==> src/rtl/adc_lane_frame_align_pkg.sv <==
// Shared types and width helpers for the ADC lane frame aligner.
package adc_align_pkg;

    typedef enum logic [1:0] {
        SEARCH,
        SETTLE,
        VERIFY,
        LOCKED
    } align_state_e;

    localparam int DEF_BITS = 8;
    localparam int OFS_W    = $clog2(DEF_BITS);
    localparam int LOSS_W   = 16;

    // Width able to hold 0..max_val, never narrower than one bit.
    function automatic int cnt_w(input int max_val);
        return (max_val < 2) ? 1 : $clog2(max_val + 1);
    endfunction

    // Width of a bit offset 0..bits-1, never narrower than one bit.
    function automatic int ofs_w(input int bits);
        return (bits < 2) ? 1 : $clog2(bits);
    endfunction

endpackage

==> src/rtl/adc_lane_frame_align_window.sv <==
// One lane's word window: keeps the previous valid word and selects
// BITS bits out of {prev, cur} starting at the shared bit offset.
module adc_word_window
    import adc_align_pkg::*;
#(
    parameter int BITS = DEF_BITS,
    parameter int OW   = OFS_W
) (
    input  logic            clk,
    input  logic            rst_n,
    input  logic            valid,
    input  logic [BITS-1:0] din,
    input  logic [OW-1:0]   offset,
    output logic [BITS-1:0] dout
);

    logic [BITS-1:0]   prev_q;
    logic [BITS-1:0]   prev_d;
    logic [2*BITS-1:0] combined;

    always_comb begin
        prev_d   = valid ? din : prev_q;
        combined = {prev_q, din};
        dout     = combined[offset +: BITS];
    end

    always_ff @(posedge clk) begin
        if (!rst_n) begin
            prev_q <= '0;
        end else begin
            prev_q <= prev_d;
        end
    end

endmodule

==> src/rtl/adc_lane_frame_align.sv <==
// Word-boundary alignment for deserialised ADC lanes: searches the frame
// lane for FRAME_PATTERN and applies the found bit offset to every lane.
module adc_lane_frame_align
    import adc_align_pkg::*;
#(
    parameter int              NUM_LANES     = 10,
    parameter int              BITS          = 8,
    parameter logic [BITS-1:0] FRAME_PATTERN = 8'hF0,
    parameter int              LOCK_COUNT    = 16,
    parameter int              SLIP_SETTLE   = 4,
    localparam int             OW            = ofs_w(BITS)
) (
    input  logic                      clk,
    input  logic                      rst_n,
    input  logic                      din_valid,
    input  logic [NUM_LANES*BITS-1:0] din,
    input  logic [BITS-1:0]           frame_in,
    input  logic                      realign,
    output logic [NUM_LANES*BITS-1:0] dout,
    output logic                      dout_valid,
    output logic [OW-1:0]             slip_offset,
    output logic                      locked,
    output logic                      lock_err,
    output logic [LOSS_W-1:0]         lock_loss_cnt
);

    localparam int MW  = cnt_w(LOCK_COUNT);
    localparam int SWW = cnt_w(BITS);
    localparam int STW = cnt_w(SLIP_SETTLE);
    localparam int SETTLE_LAST = (SLIP_SETTLE > 0) ? SLIP_SETTLE - 1 : 0;

    align_state_e              state_q, state_d;
    logic [OW-1:0]             ofs_q, ofs_d;
    logic [STW-1:0]            settle_q, settle_d;
    logic [MW-1:0]             match_q, match_d;
    logic [SWW-1:0]            sweep_q, sweep_d;
    logic                      err_q, err_d;
    logic [LOSS_W-1:0]         loss_q, loss_d;
    logic                      locked_q, locked_d;
    logic                      dvld_q, dvld_d;
    logic [NUM_LANES*BITS-1:0] dout_q, dout_d;
    logic [NUM_LANES*BITS-1:0] aligned_lanes;
    logic [BITS-1:0]           aligned_frame;
    logic                      frame_hit;

    adc_word_window #(.BITS(BITS), .OW(OW)) u_frame_win (
        .clk    (clk),
        .rst_n  (rst_n),
        .valid  (din_valid),
        .din    (frame_in),
        .offset (ofs_q),
        .dout   (aligned_frame)
    );

    for (genvar i = 0; i < NUM_LANES; i++) begin : g_lane
        adc_word_window #(.BITS(BITS), .OW(OW)) u_lane_win (
            .clk    (clk),
            .rst_n  (rst_n),
            .valid  (din_valid),
            .din    (din[i*BITS +: BITS]),
            .offset (ofs_q),
            .dout   (aligned_lanes[i*BITS +: BITS])
        );
    end

    always_comb begin
        state_d   = state_q;
        ofs_d     = ofs_q;
        settle_d  = settle_q;
        match_d   = match_q;
        sweep_d   = sweep_q;
        err_d     = err_q;
        loss_d    = loss_q;
        frame_hit = (aligned_frame == FRAME_PATTERN);

        if (realign) begin
            state_d  = SEARCH;
            ofs_d    = '0;
            settle_d = '0;
            match_d  = '0;
            sweep_d  = '0;
            err_d    = 1'b0;
        end else if (din_valid) begin
            unique case (state_q)
                SEARCH: begin
                    if (frame_hit) begin
                        match_d = MW'(1);
                        sweep_d = '0;
                        state_d = (LOCK_COUNT == 1) ? LOCKED : VERIFY;
                    end else begin
                        ofs_d = (ofs_q == OW'(BITS - 1)) ? '0 : ofs_q + 1'b1;
                        // A full sweep without a hit flags the error and starts a new sweep.
                        if (sweep_q == SWW'(BITS - 1)) begin
                            err_d   = 1'b1;
                            sweep_d = '0;
                        end else begin
                            sweep_d = sweep_q + 1'b1;
                        end
                        settle_d = '0;
                        state_d  = (SLIP_SETTLE == 0) ? SEARCH : SETTLE;
                    end
                end
                SETTLE: begin
                    if (settle_q == STW'(SETTLE_LAST)) begin
                        settle_d = '0;
                        state_d  = SEARCH;
                    end else begin
                        settle_d = settle_q + 1'b1;
                    end
                end
                VERIFY: begin
                    if (frame_hit) begin
                        match_d = match_q + 1'b1;
                        if (match_q == MW'(LOCK_COUNT - 1)) begin
                            state_d = LOCKED;
                        end
                    end else begin
                        match_d = '0;
                        state_d = SEARCH;
                    end
                end
                LOCKED: begin
                    if (!frame_hit) begin
                        match_d = '0;
                        state_d = SEARCH;
                        loss_d  = (loss_q == '1) ? loss_q : loss_q + 1'b1;
                    end
                end
                default: state_d = SEARCH;
            endcase
        end

        locked_d = (state_d == LOCKED);
        dvld_d   = din_valid && (state_d == LOCKED);
        dout_d   = din_valid ? aligned_lanes : dout_q;
    end

    always_ff @(posedge clk) begin
        if (!rst_n) begin
            state_q  <= SEARCH;
            ofs_q    <= '0;
            settle_q <= '0;
            match_q  <= '0;
            sweep_q  <= '0;
            err_q    <= 1'b0;
            loss_q   <= '0;
            locked_q <= 1'b0;
            dvld_q   <= 1'b0;
            dout_q   <= '0;
        end else begin
            state_q  <= state_d;
            ofs_q    <= ofs_d;
            settle_q <= settle_d;
            match_q  <= match_d;
            sweep_q  <= sweep_d;
            err_q    <= err_d;
            loss_q   <= loss_d;
            locked_q <= locked_d;
            dvld_q   <= dvld_d;
            dout_q   <= dout_d;
        end
    end

    assign dout          = dout_q;
    assign dout_valid    = dvld_q;
    assign slip_offset   = ofs_q;
    assign locked        = locked_q;
    assign lock_err      = err_q;
    assign lock_loss_cnt = loss_q;

endmodule

==> config.mk <==
export PLATFORM = asap7
export DESIGN_NAME = adc_lane_frame_align
export DESIGN_NICKNAME = d
export VERILOG_FILES = /design/src/rtl/adc_lane_frame_align_pkg.sv /design/src/rtl/adc_lane_frame_align_window.sv /design/src/rtl/adc_lane_frame_align.sv
export SDC_FILE = /design/constraint.sdc
export NUM_CORES = 1
export LEC_CHECK = 0
export BUFFER_PORTS_ARGS = -buffer_cell BUFx3_ASAP7_75t_R
export CORE_ASPECT_RATIO = 0.75
export CORE_MARGIN = 2
export CORE_UTILIZATION = 54
export CORNER = BC
export CTS_CLUSTER_DIAMETER = 20
export DETAILED_ROUTE_END_ITERATION = 8
export GPL_ROUTABILITY_DRIVEN = 0
export GPL_TIMING_DRIVEN = 0
export HOLD_SLACK_MARGIN = 8.0
export PLACE_DENSITY = 0.8
export SYNTH_ARGS = -nofsm -noshare
export SYNTH_HDL_FRONTEND = slang
export SYNTH_HIERARCHICAL = 1
export SYNTH_MINIMUM_KEEP_SIZE = 0
export SYNTH_SLANG_ARGS = --single-unit
==> constraint.sdc <==
# times in ps, capacitances in fF
create_clock -name clk -period 490 [get_ports clk]
set_input_delay 24.5 -clock clk [delete_from_list [all_inputs] [get_ports clk]]
set_output_delay 24.5 -clock clk [all_outputs]
set_load 2 [all_outputs]
Yosys cells after proc, flatten, opt, wreduce, memory -nomap -nowiden
Index checks and enable logic that the tools add are counted.
W data, S select, Z words.
Word-level totals
  flip-flop bits (word level): 204
  input port bits: 92
  output and inout bits: 102
  word-level logic and storage cells: 83
Cells by class
  add/sub/neg operators: 5
  equal/unequal tests: 13
  shift operators: 11
  muxes and demuxes: 18
  bitwise logic cells: 4
  reduce and logical (&&, ||, !) cells: 11
Operators by type and width (number)
  $shiftx A16 B4 Y8: 11
  $add A16 B1 Y16 const B: 1
  $eq A16 B16 Y1 const B: 1
  $mux W5: 3
  $pmux W5 S3: 1
  $mux W2: 7
  $mux W3: 3
  $eq A8 B8 Y1 const B: 1
  $mux W4: 2
  $pmux W2 S4: 1
  $reduce_and A4 Y1: 2
  $add A3 B1 Y3 const B: 2
  $eq A2 B2 Y1 const B: 3
  $ne A2 B2 Y1 const B: 3
  $pmux W3 S2: 1
  $reduce_and A3 Y1: 2
  $add A5 B1 Y5 const B: 1
  $eq A5 B4 Y1 const B: 1
  $reduce_and A5 Y1: 1
  $add A4 B1 Y4 const B: 1
  $eq A4 B3 Y1 const B: 1
  $not A1 Y1: 4
  $eq A3 B2 Y1 const B: 1
  $eq A3 B3 Y1 const B: 1
  7 further kinds: 7

Logic depth before layout (Yosys ltp)
Gate-level depths: netlist of the first run.
  depth after elaboration: 8
  mapped depth: 12
  gate-level depth less buffers: 10

Modules after synthesis
Netlist of the first run, hierarchy kept.
By module, submodules not included
  adc_word_window: times used 11, cells an instance 93, area each 11.095 sq um, seq. area each 2.041 sq um
  adc_lane_frame_align: times used 1, cells an instance 573, area each 72.813 sq um, seq. area each 33.826 sq um

Worst setup path before layout of the first run
Ideal clock, no wire load.
  path type: register -> register
  start: reg ofs_q[0], in the netlist slip_offset[0]
  end: reg loss_q[15], in the netlist lock_loss_cnt[15]
  library setup time: 15.1 ps
  arrival: 543.0 ps
  required time: 474.9 ps
  setup slack: -68.1 ps
  cell stages (with the launch flop): 13
  path buffers: 2
  clock period less this slack: 558.1 ps
  path through: DFFHQNx1 -> INVx1 -> BUFx12f -> AND2x2 -> AO21x2 -> AOI22x1 -> OA211x2 -> AND4x1 -> AND3x1 -> BUFx2 -> OR4x1 -> NOR2x1 -> OA21x2
Between the ends
  word-level cells in the longest chain between the ends: 4
Ends and longest elaborated chain
  start: declaration: RTL line adc_lane_frame_align.sv:33  | logic [OW-1:0] ofs_q, ofs_d;
  start signal: assignment: RTL line adc_lane_frame_align.sv:152  | ofs_q <= ofs_d;
  $shiftx A16 B4 Y8: RTL line adc_lane_frame_align_window.sv:24  | dout = combined[offset +: BITS];
  via aligned_frame[5]: RTL line adc_lane_frame_align.sv:43  | logic [BITS-1:0] aligned_frame;
  $eq A8 B8 Y1: RTL line adc_lane_frame_align.sv:74  | frame_hit = (aligned_frame == FRAME_PATTERN);
  $not A1 Y1 (no line)
  $reduce_and A5 Y1 (no line)
  end signal: assignment: RTL line adc_lane_frame_align.sv:157  | loss_q <= loss_d;
  end: declaration: RTL line adc_lane_frame_align.sv:38  | logic [LOSS_W-1:0] loss_q, loss_d;
The timed path passes the listed nets, and every way through them passes these cells.
A chain may end at the register's enable or synchronous reset.

Final worst setup path of the first run
  start: reg ofs_q[0], in the netlist slip_offset[0]
  end: reg ofs_q[0], in the netlist slip_offset[0]
Between the ends
  word-level cells in the longest chain between the ends: 4
  elaborated cells between the ends (all ways): 7
  classes of those cells: add/sub (1); eq/ne (2); shift (1); mux (1); bitwise (1); reduce/logical (1)
Ends and longest elaborated chain (RTL line)
  $shiftx A16 B4 Y8: adc_lane_frame_align_window.sv:24
  via aligned_frame[4]: adc_lane_frame_align.sv:43
  $eq A8 B8 Y1: adc_lane_frame_align.sv:74
  $not A1 Y1 (no line)
  $reduce_and A3 Y1 (no line)
The timed path passes the listed nets, and every way through them passes these cells.

==> reports/results.tsv, run 1 <==
metric	value	unit
cpLargestDelayFamily	buffers and inverters	
fp-row-count	60	
clock_latency	63	ps
fin_crit	378	ps
n_antenna_cell	0	
reg2reg_to	slip_offset[0]$_SDFFE_PP0P_	
cts_buffers	17	
dr.first_iter.drc_count	486	
rsz0062_at_grt	false	
fin_setup_tns	0	ps
syn_to_final_growth	23.4	%
drv_cap	0	
yosysMostFrequentCell	OA211x2	
die_w	25.9	um
r2r_cells	13	
slew_headroom	47.8	%
hold_depth	4	
status	finished clean	
die_y	20.5	um
yosysSeqAreaShare	28.9	%
num_vias	16300	
path_buf_inv	4	
r2r_slack	112	ps
grt_pass1_vias	14700	
path_cells	INVx3 > BUFx16f > BUFx12f > AND2x4 > AO21x2 > AOI22x1 > OA211x2 > AND4x1 > AND3x1 > BUFx2 > NOR2x1 > XNOR2x2 > AND2x2	
synth_cell_type_count	37	
hold_buffers	210	
clock_skew	5.29	ps
whs_endpoint	g_lane[8].u_lane_win/prev_q[5]$_SDFFE_PN0P_	
end_kind	flop	
placed_cell_area	216	um2
drc	0	
synthCells	1596	
final_core_util	67.9	%
setup_viol	0	
grt_max_degree	79	
synthesis.area_per_instance	0.122	um2
viasPerCell	7.53	
startpoint_type	flop	
fin_crit_sh	77.2	%
antenna_left	0	
yosys.area.top_type	DFFHQNx1	
start_util	55.0	%
cts_max_level	4	
power.leakage	167	nW
path_clk_slew	13	ps
gr-total-overflow	0	
synth_common_cells	OA211x2, NAND2x1, AND2x2, DFFHQNx1, AO21x1	
finalWirelength	4.72	mm
setup_ws	112	ps
nets	2120	
worst-path-max-fanout	42	
ir_drop	0.00474	V
root_buffer	BUFx8	
drive_gt1_share	53.8	%
hp-class	in -> reg	
core_area	354	um2
crit_slowest_cell	DFFHQNx1	
fmax	2640	MHz
dp_hpwl	3.50	mm
pre_cts_ws	108	ps
cp.arrival	432	ps
cts_tree	done	
min_from	din[69]	
first_pass_iters	4	
pin_count	194	
synth-warning-count	43	
tightest_slew	167	ps
synth-seq-cells	193	
path_class	reg -> reg	
postLayoutCellArea	241	um2
netlist_area	195	um2
grt_pass1_wl	7.38	mm
power.density	7500	mW/mm2
critPathMaxStageDelay	48	ps
synth.top_cell.area_share	28.9	%
numClockSinks	193	
dieArea	530	um2
syn_nets	1688	
async_reset_ff_share	0	%
postCtsSetupBuffers	0	
required	544	ps
cts.path.max_buffers	2	
io_buffers	193	
p_total	1.80	mW
cts_resized	0	
hold_viol	0	
grt_usage	10.4	%
r2r_start	slip_offset[0]$_SDFFE_PP0P_	
synthFlopType	DFFHQNx1	
yosys-top-cells-area	DFFHQNx1, OA211x2, NAND2x1	
routedWlPerCell	2.18	um
maxSlewViolCount	0	
-- stage by stage --
stage	hold slack, ps	cells
floorplan	35.0	1596
global placement	36.0	1909
detailed placement	36.4	1911
CTS	8.09	2153
global route	8.09	2161
finish	10.3	2161
-- cells by family (layout without fill, tap and decap cells) --
kind of cell | after synthesis | count (layout) | share of synthesized area [%]
AO/OA/AOI/OAI | 585 | 585 | 34.9
AND/OR/NAND/NOR | 566 | 566 | 26.7
buffers and inverters | 249 | 694 | 9.28
flip-flops | 193 | 193 | 28.9
XOR/XNOR | 3 | 3 | 0.247
-- state kept, by name (all words and copies together), names as in the netlist --
| name | count |
|---|---|
| locked | 1 |
| dout | 80 |
| lock_err | 1 |
| match_q | 5 |
| dout_valid | 1 |
| lock_loss_cnt | 16 |
| u_frame_win/prev_q | 7 |
| slip_offset | 3 |
| settle_q | 3 |
| sweep_q | 4 |
| state_q | 2 |
| g_lane.u_lane_win/prev_q | 70 |
-- worst max path at each step --
stage,from,end,cells after the start
3_3_place_gp,slip_offset[0]$_SDFFE_PP0P_,slip_offset[0]$_SDFFE_PP0P_,12
4_1_cts,slip_offset[1]$_SDFFE_PP0P_,lock_loss_cnt[15]$_SDFFE_PN0P_,12
2_1_floorplan,slip_offset[0]$_SDFFE_PP0P_,slip_offset[0]$_SDFFE_PP0P_,12
5_1_grt,slip_offset[1]$_SDFFE_PP0P_,lock_loss_cnt[15]$_SDFFE_PN0P_,12
3_5_place_dp,slip_offset[1]$_SDFFE_PP0P_,lock_loss_cnt[15]$_SDFFE_PN0P_,12
6_report,slip_offset[0]$_SDFFE_PP0P_,slip_offset[0]$_SDFFE_PP0P_,13
-- area by class of cell --
type	count	area, um2
plain buffers	90	10.5
clock buffers	21	6.65
clock inverters	11	2.07
fillers	1761	114
inverters	159	7.63
multi-input cells	1154	121
flip-flops and latches	193	56.3
well taps	120	3.50
repair buffers	413	33.4
-- metal layers --
metal / global-route usage [%] / vias to the layer above / share of wire (%) / routed length (um)
M1: - / 6483 / - / -
M2: 24.6 / 8626 / 38 / 1810
M3: 21.2 / 1011 / 48 / 2270
M4: 2.76 / 161 / 10 / 490
M5: 1.98 / 0 / 3.2 / 152
M6: 0 / 0 / 0 / 0
M7: 0 / - / 0 / 0
-- worst reg2reg max path, delay by kind of cell, from the launching register on --
| kind | cells | stage delay (ps) |
|---|---|---|
| XOR/XNOR | 1 | 24 |
| flip-flops | 1 | 48 |
| AND/OR/NAND/NOR | 5 | 114 |
| AO/OA/AOI/OAI | 3 | 55 |
| buffers and inverters | 4 | 131 |
-- power by group --
group	total, mW	internal [mW]	switching [mW]
clock network	0.696	0.412	0.283
registers	0.669	0.634	0.0354
logic	0.440	0.251	0.189
total	1.80	1.30	0.507
-- cell usage in the layout, fill, tap and decap left out, types with 34 or more instances in the layout --
master,netlist,final
INVx1,137,136
AO221x1,44,44
OR2x2,37,37
DFFHQNx1,193,193
BUFx3,11,204
NAND2x1,199,199
BUFx2,45,263
AOI22x1,44,44
AO21x2,34,34
AO22x1,44,44
OA211x2,203,203
AND2x2,196,196
AO21x1,141,141
NOR2x1,50,50
Note: power is estimated with default switching activity, not from simulation.
==> run 2, diff against run 1 <==
==> constraint.sdc (replaced) <==
# times in ps, capacitances in fF
create_clock -name clk -period 310 [get_ports clk]
set_input_delay 15.5 -clock clk [delete_from_list [all_inputs] [get_ports clk]]
set_output_delay 15.5 -clock clk [all_outputs]
set_load 2 [all_outputs]
==> reports/results.tsv, run 2 (synthesis results as in run 1) <==
metric	value	unit	change
m2_usage	25.2	%	+0.61 points
ir_drop	0.00937	V	+98%
die_w	25.9	um	unchanged
grt_pass1_vias	15200		+3.7%
cts_tree	done		
use_m4	3.11	%	+0.35 points
combPwrFrac	24.4	%	about the same
num_vias	16700		+2.9%
gr-max-usage-layer	M2		
rsz0062_at_grt	false		
largest_register_ffs	80		unchanged
fin_crit	298	ps	-79.7 ps
status	finished clean		
path_clk_slew	14	ps	about the same
crit_slowest_cell	DFFHQNx2		
io_buffers	193		unchanged
slew_headroom	41.0	%	-6.8 points
first_pass_iters	4		unchanged
drv_cap	0		unchanged
setup_viol	0		unchanged
core_area	354	um2	unchanged
fp-row-count	60		unchanged
cts_max_level	4		unchanged
final_common_cell	BUFx2		
m3_usage	22.3	%	+1.2 points
nets	2160		+1.9%
root_buffer	BUFx8		
dieArea	530	um2	unchanged
power.leakage	169	nW	+1.5%
fmax	3350	MHz	+27%
antenna_left	0		unchanged
path_class	reg -> reg		
dp_hpwl	3.47	mm	-1.0%
path_cells	INVx11 > INVx5 > BUFx6f > AO21x1 > AO22x1 > AO221x1 > OR4x1 > OR3x2 > AOI211x1 > OA31x2 > AND5x1		
fin_setup_tns	0	ps	unchanged
syn_to_final_growth	24.7	%	
cp.arrival	349	ps	-83 ps
cts_buffers	17		unchanged
pre_cts_ws	-28.0	ps	-136 ps
start_util	55.0	%	unchanged
die_y	20.5	um	unchanged
startpoint_type	flop		
p_int	2.12	mW	+63%
gr-total-overflow	0		unchanged
grt_max_degree	79		unchanged
swShare	27.0	%	-1.1 points
n_antenna_cell	0		unchanged
r2r_slack	12	ps	-100 ps
path_buf_inv	3		-1
drive_gt1_share	55.0	%	+1.1 points
numClockSinks	193		unchanged
clock_latency	63	ps	about the same
p_total	2.90	mW	+61%
final_core_util	68.6	%	+0.69 points
p_clk_share	39.0	%	+0.5 points
maxSlewViolCount	0		unchanged
power.density	11900	mW/mm2	+59%
fin_crit_sh	96.2	%	+19 points
end_kind	flop		
cts.path.max_buffers	2		unchanged
grt_pass1_wl	7.67	mm	+3.9%
worst-path-max-fanout	10		-76%
cpLargestDelayFamily	compound AO/OA/AOI/OAI gates		
critPathMaxStageDelay	56	ps	+8 ps
required	360	ps	-184 ps
routedWlPerCell	2.23	um	+2.2%
dr.first_iter.drc_count	478		-1.6%
setup_ws	11.6	ps	-100 ps
final_cell_mix	BUFx2, BUFx3, OA211x2, NAND2x1, AND2x2		
pin_count	194		unchanged
hp-class	in -> reg		
p_switching	0.782	mW	+54%
finalWirelength	4.91	mm	+4.1%
tightest_slew	189	ps	+21.7 ps
viasPerCell	7.61		+1.0%
clock_skew	7.10	ps	+1.82 ps
hold_viol	0		unchanged
drc	0		unchanged
grt_usage	10.9	%	+0.49 points
power_frac_seq	36.6	%	-0.5 points
hold_slack	9.08	ps	-1.22 ps
[run 2: path summary, 6_finish.rpt]
path                                    start                                           to  cells past startpoint
setup / recovery  slip_offset[0]$_SDFFE_PP0P_                        dout_valid$_SDFF_PN0_                     11
hold / removal                        din[40]  g_lane[5].u_lane_win/prev_q[0]$_SDFFE_PN0P_                      5
setup reg to reg  slip_offset[0]$_SDFFE_PP0P_                        dout_valid$_SDFF_PN0_                     11
hold reg to reg      settle_q[1]$_SDFFE_PP0P_                     settle_q[1]$_SDFFE_PP0P_                      1
[run 2: per-stage QoR]
step / cell area, um2 / cells
floorplan: 195 / 1596
global placement: 216 / 1909
detailed placement: 216 / 1909
CTS: 243 / 2196
global route: 243 / 2201
finish: 243 / 2201
[run 2: final cells by class]
class,instances,area (um2)
Timing Repair inverter,3,0.262
Clock inverter,7,0.612
Tap cell,120,3.50
Fill cell,1804,111
Multi-Input combinational cell,1154,121
Clock buffer,25,7.52
Buffer,90,10.6
Timing Repair Buffer,450,35.7
Inverter,159,7.84
Sequential cell,193,56.3
[run 2: timing repair]
action / CTS / global route
endpoints found under the hold margin: 100 / 0
resized for setup: 4 / 1
cloned: 3 / 0
setup buffers: 3 / 5
hold buffers: 249 / 0
setup endpoints to repair: 29 / 3
[run 2: routing by layer]
layer | vias up | routed length, um | share of wire [%]
M6 | 0 | 0 | 0
M3 | 1055 | 2400 | 49
M1 | 6563 | - | -
M2 | 8951 | 1820 | 37
M7 | - | 0 | 0
M4 | 179 | 529 | 11
M5 | 0 | 160 | 3.3
[run 2: power by group through the flow]
stage                     Sequential [mW]  Combinational (mW)  Clock, mW
after global routing                 1.06               0.736       1.16
after CTS                            1.06               0.704       1.13
final                                1.06               0.708       1.13
after detailed placement             1.09               0.625          0
after global placement               1.08               0.620          0
after floorplan                      1.08               0.473          0
[run 2: worst min-delay path, delay by kind of cell]
| family | cells | cell delay, ps |
|---|---|---|
| buf+inv | 4 | 47 |
| compound gates | 1 | 20 |
==> run 3, diff against run 2 <==
--- a/config.mk
+++ b/config.mk
@@ -5,6 +5,7 @@
 export SDC_FILE = /design/constraint.sdc
 export NUM_CORES = 1
 export LEC_CHECK = 0
+export ABC_AREA = 1
 export BUFFER_PORTS_ARGS = -buffer_cell BUFx3_ASAP7_75t_R
 export CORE_ASPECT_RATIO = 0.75
 export CORE_MARGIN = 2
@@ -15,7 +16,7 @@
 export GPL_ROUTABILITY_DRIVEN = 0
 export GPL_TIMING_DRIVEN = 0
 export HOLD_SLACK_MARGIN = 8.0
-export PLACE_DENSITY = 0.8
+export PLACE_DENSITY = 0.79
 export SYNTH_ARGS = -nofsm -noshare
 export SYNTH_HDL_FRONTEND = slang
 export SYNTH_HIERARCHICAL = 1
==> reports/results.tsv, run 3 <==
metric	value	unit	change
cts_max_level	4		unchanged
netlist_area	224	um2	+15%
ir_drop	0.00559	V	-40%
pin_count	194		unchanged
io_buffers	193		unchanged
end_kind	flop		
gr-total-overflow	0		unchanged
yosysMostFrequentCell	OA21x2		
r2r_slack	15	ps	+3 ps
die_w	27.5	um	+6.1%
synth.top_cell.area_share	25.1	%	-3.8 points
final_cell_mix	BUFx2, OA21x2, NAND2x1, AOI21x1, BUFx3		
drv_cap	0		unchanged
n_antenna_cell	0		unchanged
yosys.area.top_type	DFFHQNx1		
r2r_cells	14		+3
drt-m2-wl	2.09	mm	+15%
clock_latency	63	ps	about the same
synth-warning-count	43		unchanged
cp.arrival	342	ps	-7 ps
nets	2480		+15%
num_vias	18000		+7.7%
routedWlPerCell	2.11	um	-5.6%
power.leakage	185	nW	+9.5%
grt_max_degree	82		+3.8%
power.density	10700	mW/mm2	-10%
whs_endpoint	g_lane[3].u_lane_win/prev_q[5]$_SDFFE_PN0P_		
cts.path.max_buffers	2		unchanged
wl_m4	485	um	-8.3%
cts_tree	done		
dieArea	595	um2	+12%
async_reset_ff_share	0	%	unchanged
finalWirelength	5.32	mm	+8.4%
dr.first_iter.drc_count	241		-50%
slew_headroom	27.7	%	-13 points
setup_ws	14.7	ps	+3.02 ps
status	finished clean		
synthFlopType	DFFHQNx1		
synth_cell_type_count	32		-14%
fmax	3390	MHz	+1.0%
first_pass_iters	4		unchanged
placed_cell_area	245	um2	+13%
synth-seq-cells	193		unchanged
antenna_left	0		unchanged
grt_usage	10.8	%	-0.10 points
r2r_start	slip_offset[0]$_SDFFE_PP0P_		
clock_skew	7.37	ps	+0.265 ps
hp-class	in -> reg		
yosys-top-cells-area	DFFHQNx1, AOI21x1, OA21x2		
maxSlewViolCount	0		unchanged
setup_viol	0		unchanged
fp-row-count	64		+6.7%
synth_common_cells	OA21x2, NAND2x1, AOI21x1, INVx1, OAI21x1		
yosysSeqAreaShare	25.1	%	-3.8 points
path_class	reg -> reg		
core_area	405	um2	+14%
synthCells	1863		+17%
syn_nets	1955		+16%
viasPerCell	7.14		-6.2%
grt_pass1_wl	8.49	mm	+11%
final_common_cell	BUFx2		
fin_crit	295	ps	-3.02 ps
synthesis.area_per_instance	0.120	um2	-1.5%
hold_depth	5		unchanged
required	357	ps	-4 ps
drive_gt1_share	47.6	%	-7.4 points
root_buffer	BUFx8		
syn_to_final_growth	23.0	%	
largest_register_ffs	80		unchanged
cts_buffers	17		unchanged
wl_m3	2.60	mm	+8.4%
drc	0		unchanged
start_util	55.3	%	+0.31 points
worst-path-max-fanout	10		unchanged
dp_hpwl	3.87	mm	+12%
path_clk_slew	11	ps	-3 ps
postLayoutCellArea	276	um2	+13%
min_from	din[29]		
die_y	21.6	um	+5.8%
numClockSinks	193		unchanged
fin_crit_sh	95.3	%	-0.97 points
reg2reg_to	lock_loss_cnt[14]$_SDFFE_PN0P_		
startpoint_type	flop		
grt_pass1_vias	16700		+9.5%
pre_cts_ws	-38.4	ps	-10.5 ps
hold_viol	0		unchanged
tightest_slew	231	ps	+42.6 ps
==> run 3: critical path, stage by stage (launching register included) <==
cell and delay (ps):
DFFHQNx2 47, INVx4 9, BUFx6f 18, BUFx6f 19, NAND2x1 13, AOI21x1 14
OAI21x1 13, NAND2x2 14, AND4x1 29, AOI21x1 15, NAND2x2 22, AOI21x1 19
INVx3 22, NAND2x1 11, AOI21x1 9
==> run 3: power breakdown <==
part	leakage [nW]	internal [mW]	switching [mW]	total [mW]
combinational	147	0.407	0.426	0.834
clock	7.70	0.696	0.403	1.10
sequential	31.1	1.00	0.0194	1.02
==> run 3: metrics by stage <==
step	utilization [%]	hold slack, ps	TNS, ps	power (mW)	cells
3_3_place_gp	60.4	32.8	-530	1.78	2184
6_report	68.0	11.0	0	2.95	2527
5_1_grt	68.0	8.10	-0.248	3.02	2527
2_1_floorplan	-	20.6	0	1.61	1863
4_1_cts	68.0	8.30	0	2.96	2524
3_5_place_dp	60.4	32.9	-667	1.78	2184
==> run 3: worst max-delay path by stage <==
stage	startpoint	endpoint	slack [ps]
after floorplan	slip_offset[0]$_SDFFE_PP0P_	match_q[2]$_SDFFE_PP0P_	1
after global placement	slip_offset[0]$_SDFFE_PP0P_	lock_loss_cnt[14]$_SDFFE_PN0P_	-33
after detailed placement	slip_offset[0]$_SDFFE_PP0P_	lock_loss_cnt[14]$_SDFFE_PN0P_	-38
after CTS	slip_offset[0]$_SDFFE_PP0P_	lock_loss_cnt[14]$_SDFFE_PN0P_	8
after global routing	slip_offset[0]$_SDFFE_PP0P_	lock_loss_cnt[13]$_SDFFE_PN0P_	-0.2
final	slip_offset[0]$_SDFFE_PP0P_	lock_loss_cnt[14]$_SDFFE_PN0P_	15
==> run 3: metal layers <==
| metal | vias up | share of wire (%) | GRT usage [%] |
|---|---|---|---|
| M1 | 7147 | - | - |
| M2 | 9819 | 39 | 25.4 |
| M3 | 940 | 49 | 22.0 |
| M4 | 137 | 9.1 | 2.72 |
| M5 | 0 | 2.7 | 2.11 |
| M6 | 0 | 0 | 0 |
| M7 | - | 0 | 0 |
==> run 3: layout make-up <==
type                    count  area [um2]
fillers                  2123         129
clock buffers              25        7.44
multi-input cells        1326         143
plain buffers              98        12.4
well taps                 128        3.73
clock inverters             5       0.365
repair buffers            506        39.8
flip-flops and latches    193        56.3
inverters                 246        12.6
==> run 3: kinds of logic (layout without fill, tap and decap cells) <==
group                     Yosys count  in the layout  synth area share (%)
AOI/OAI and AO/OA                 798            798                  39.5
buffers and inverters             344            880                  11.1
DFF                               193            193                  25.1
and+or+nand+nor                   521            521                  23.8
xor gates and xnor gates            7              7                 0.501
==> run 3: timing repair <==
| item | 4_1_cts | 5_1_grt |
|---|---|---|
| resized for setup | 7 | 1 |
| hold buffers | 306 | 1 |
| endpoints found under the setup margin | 25 | 12 |
| pin swaps | 1 | 2 |
| endpoints found under the hold margin | 167 | 1 |
| setup buffers | 4 | 2 |
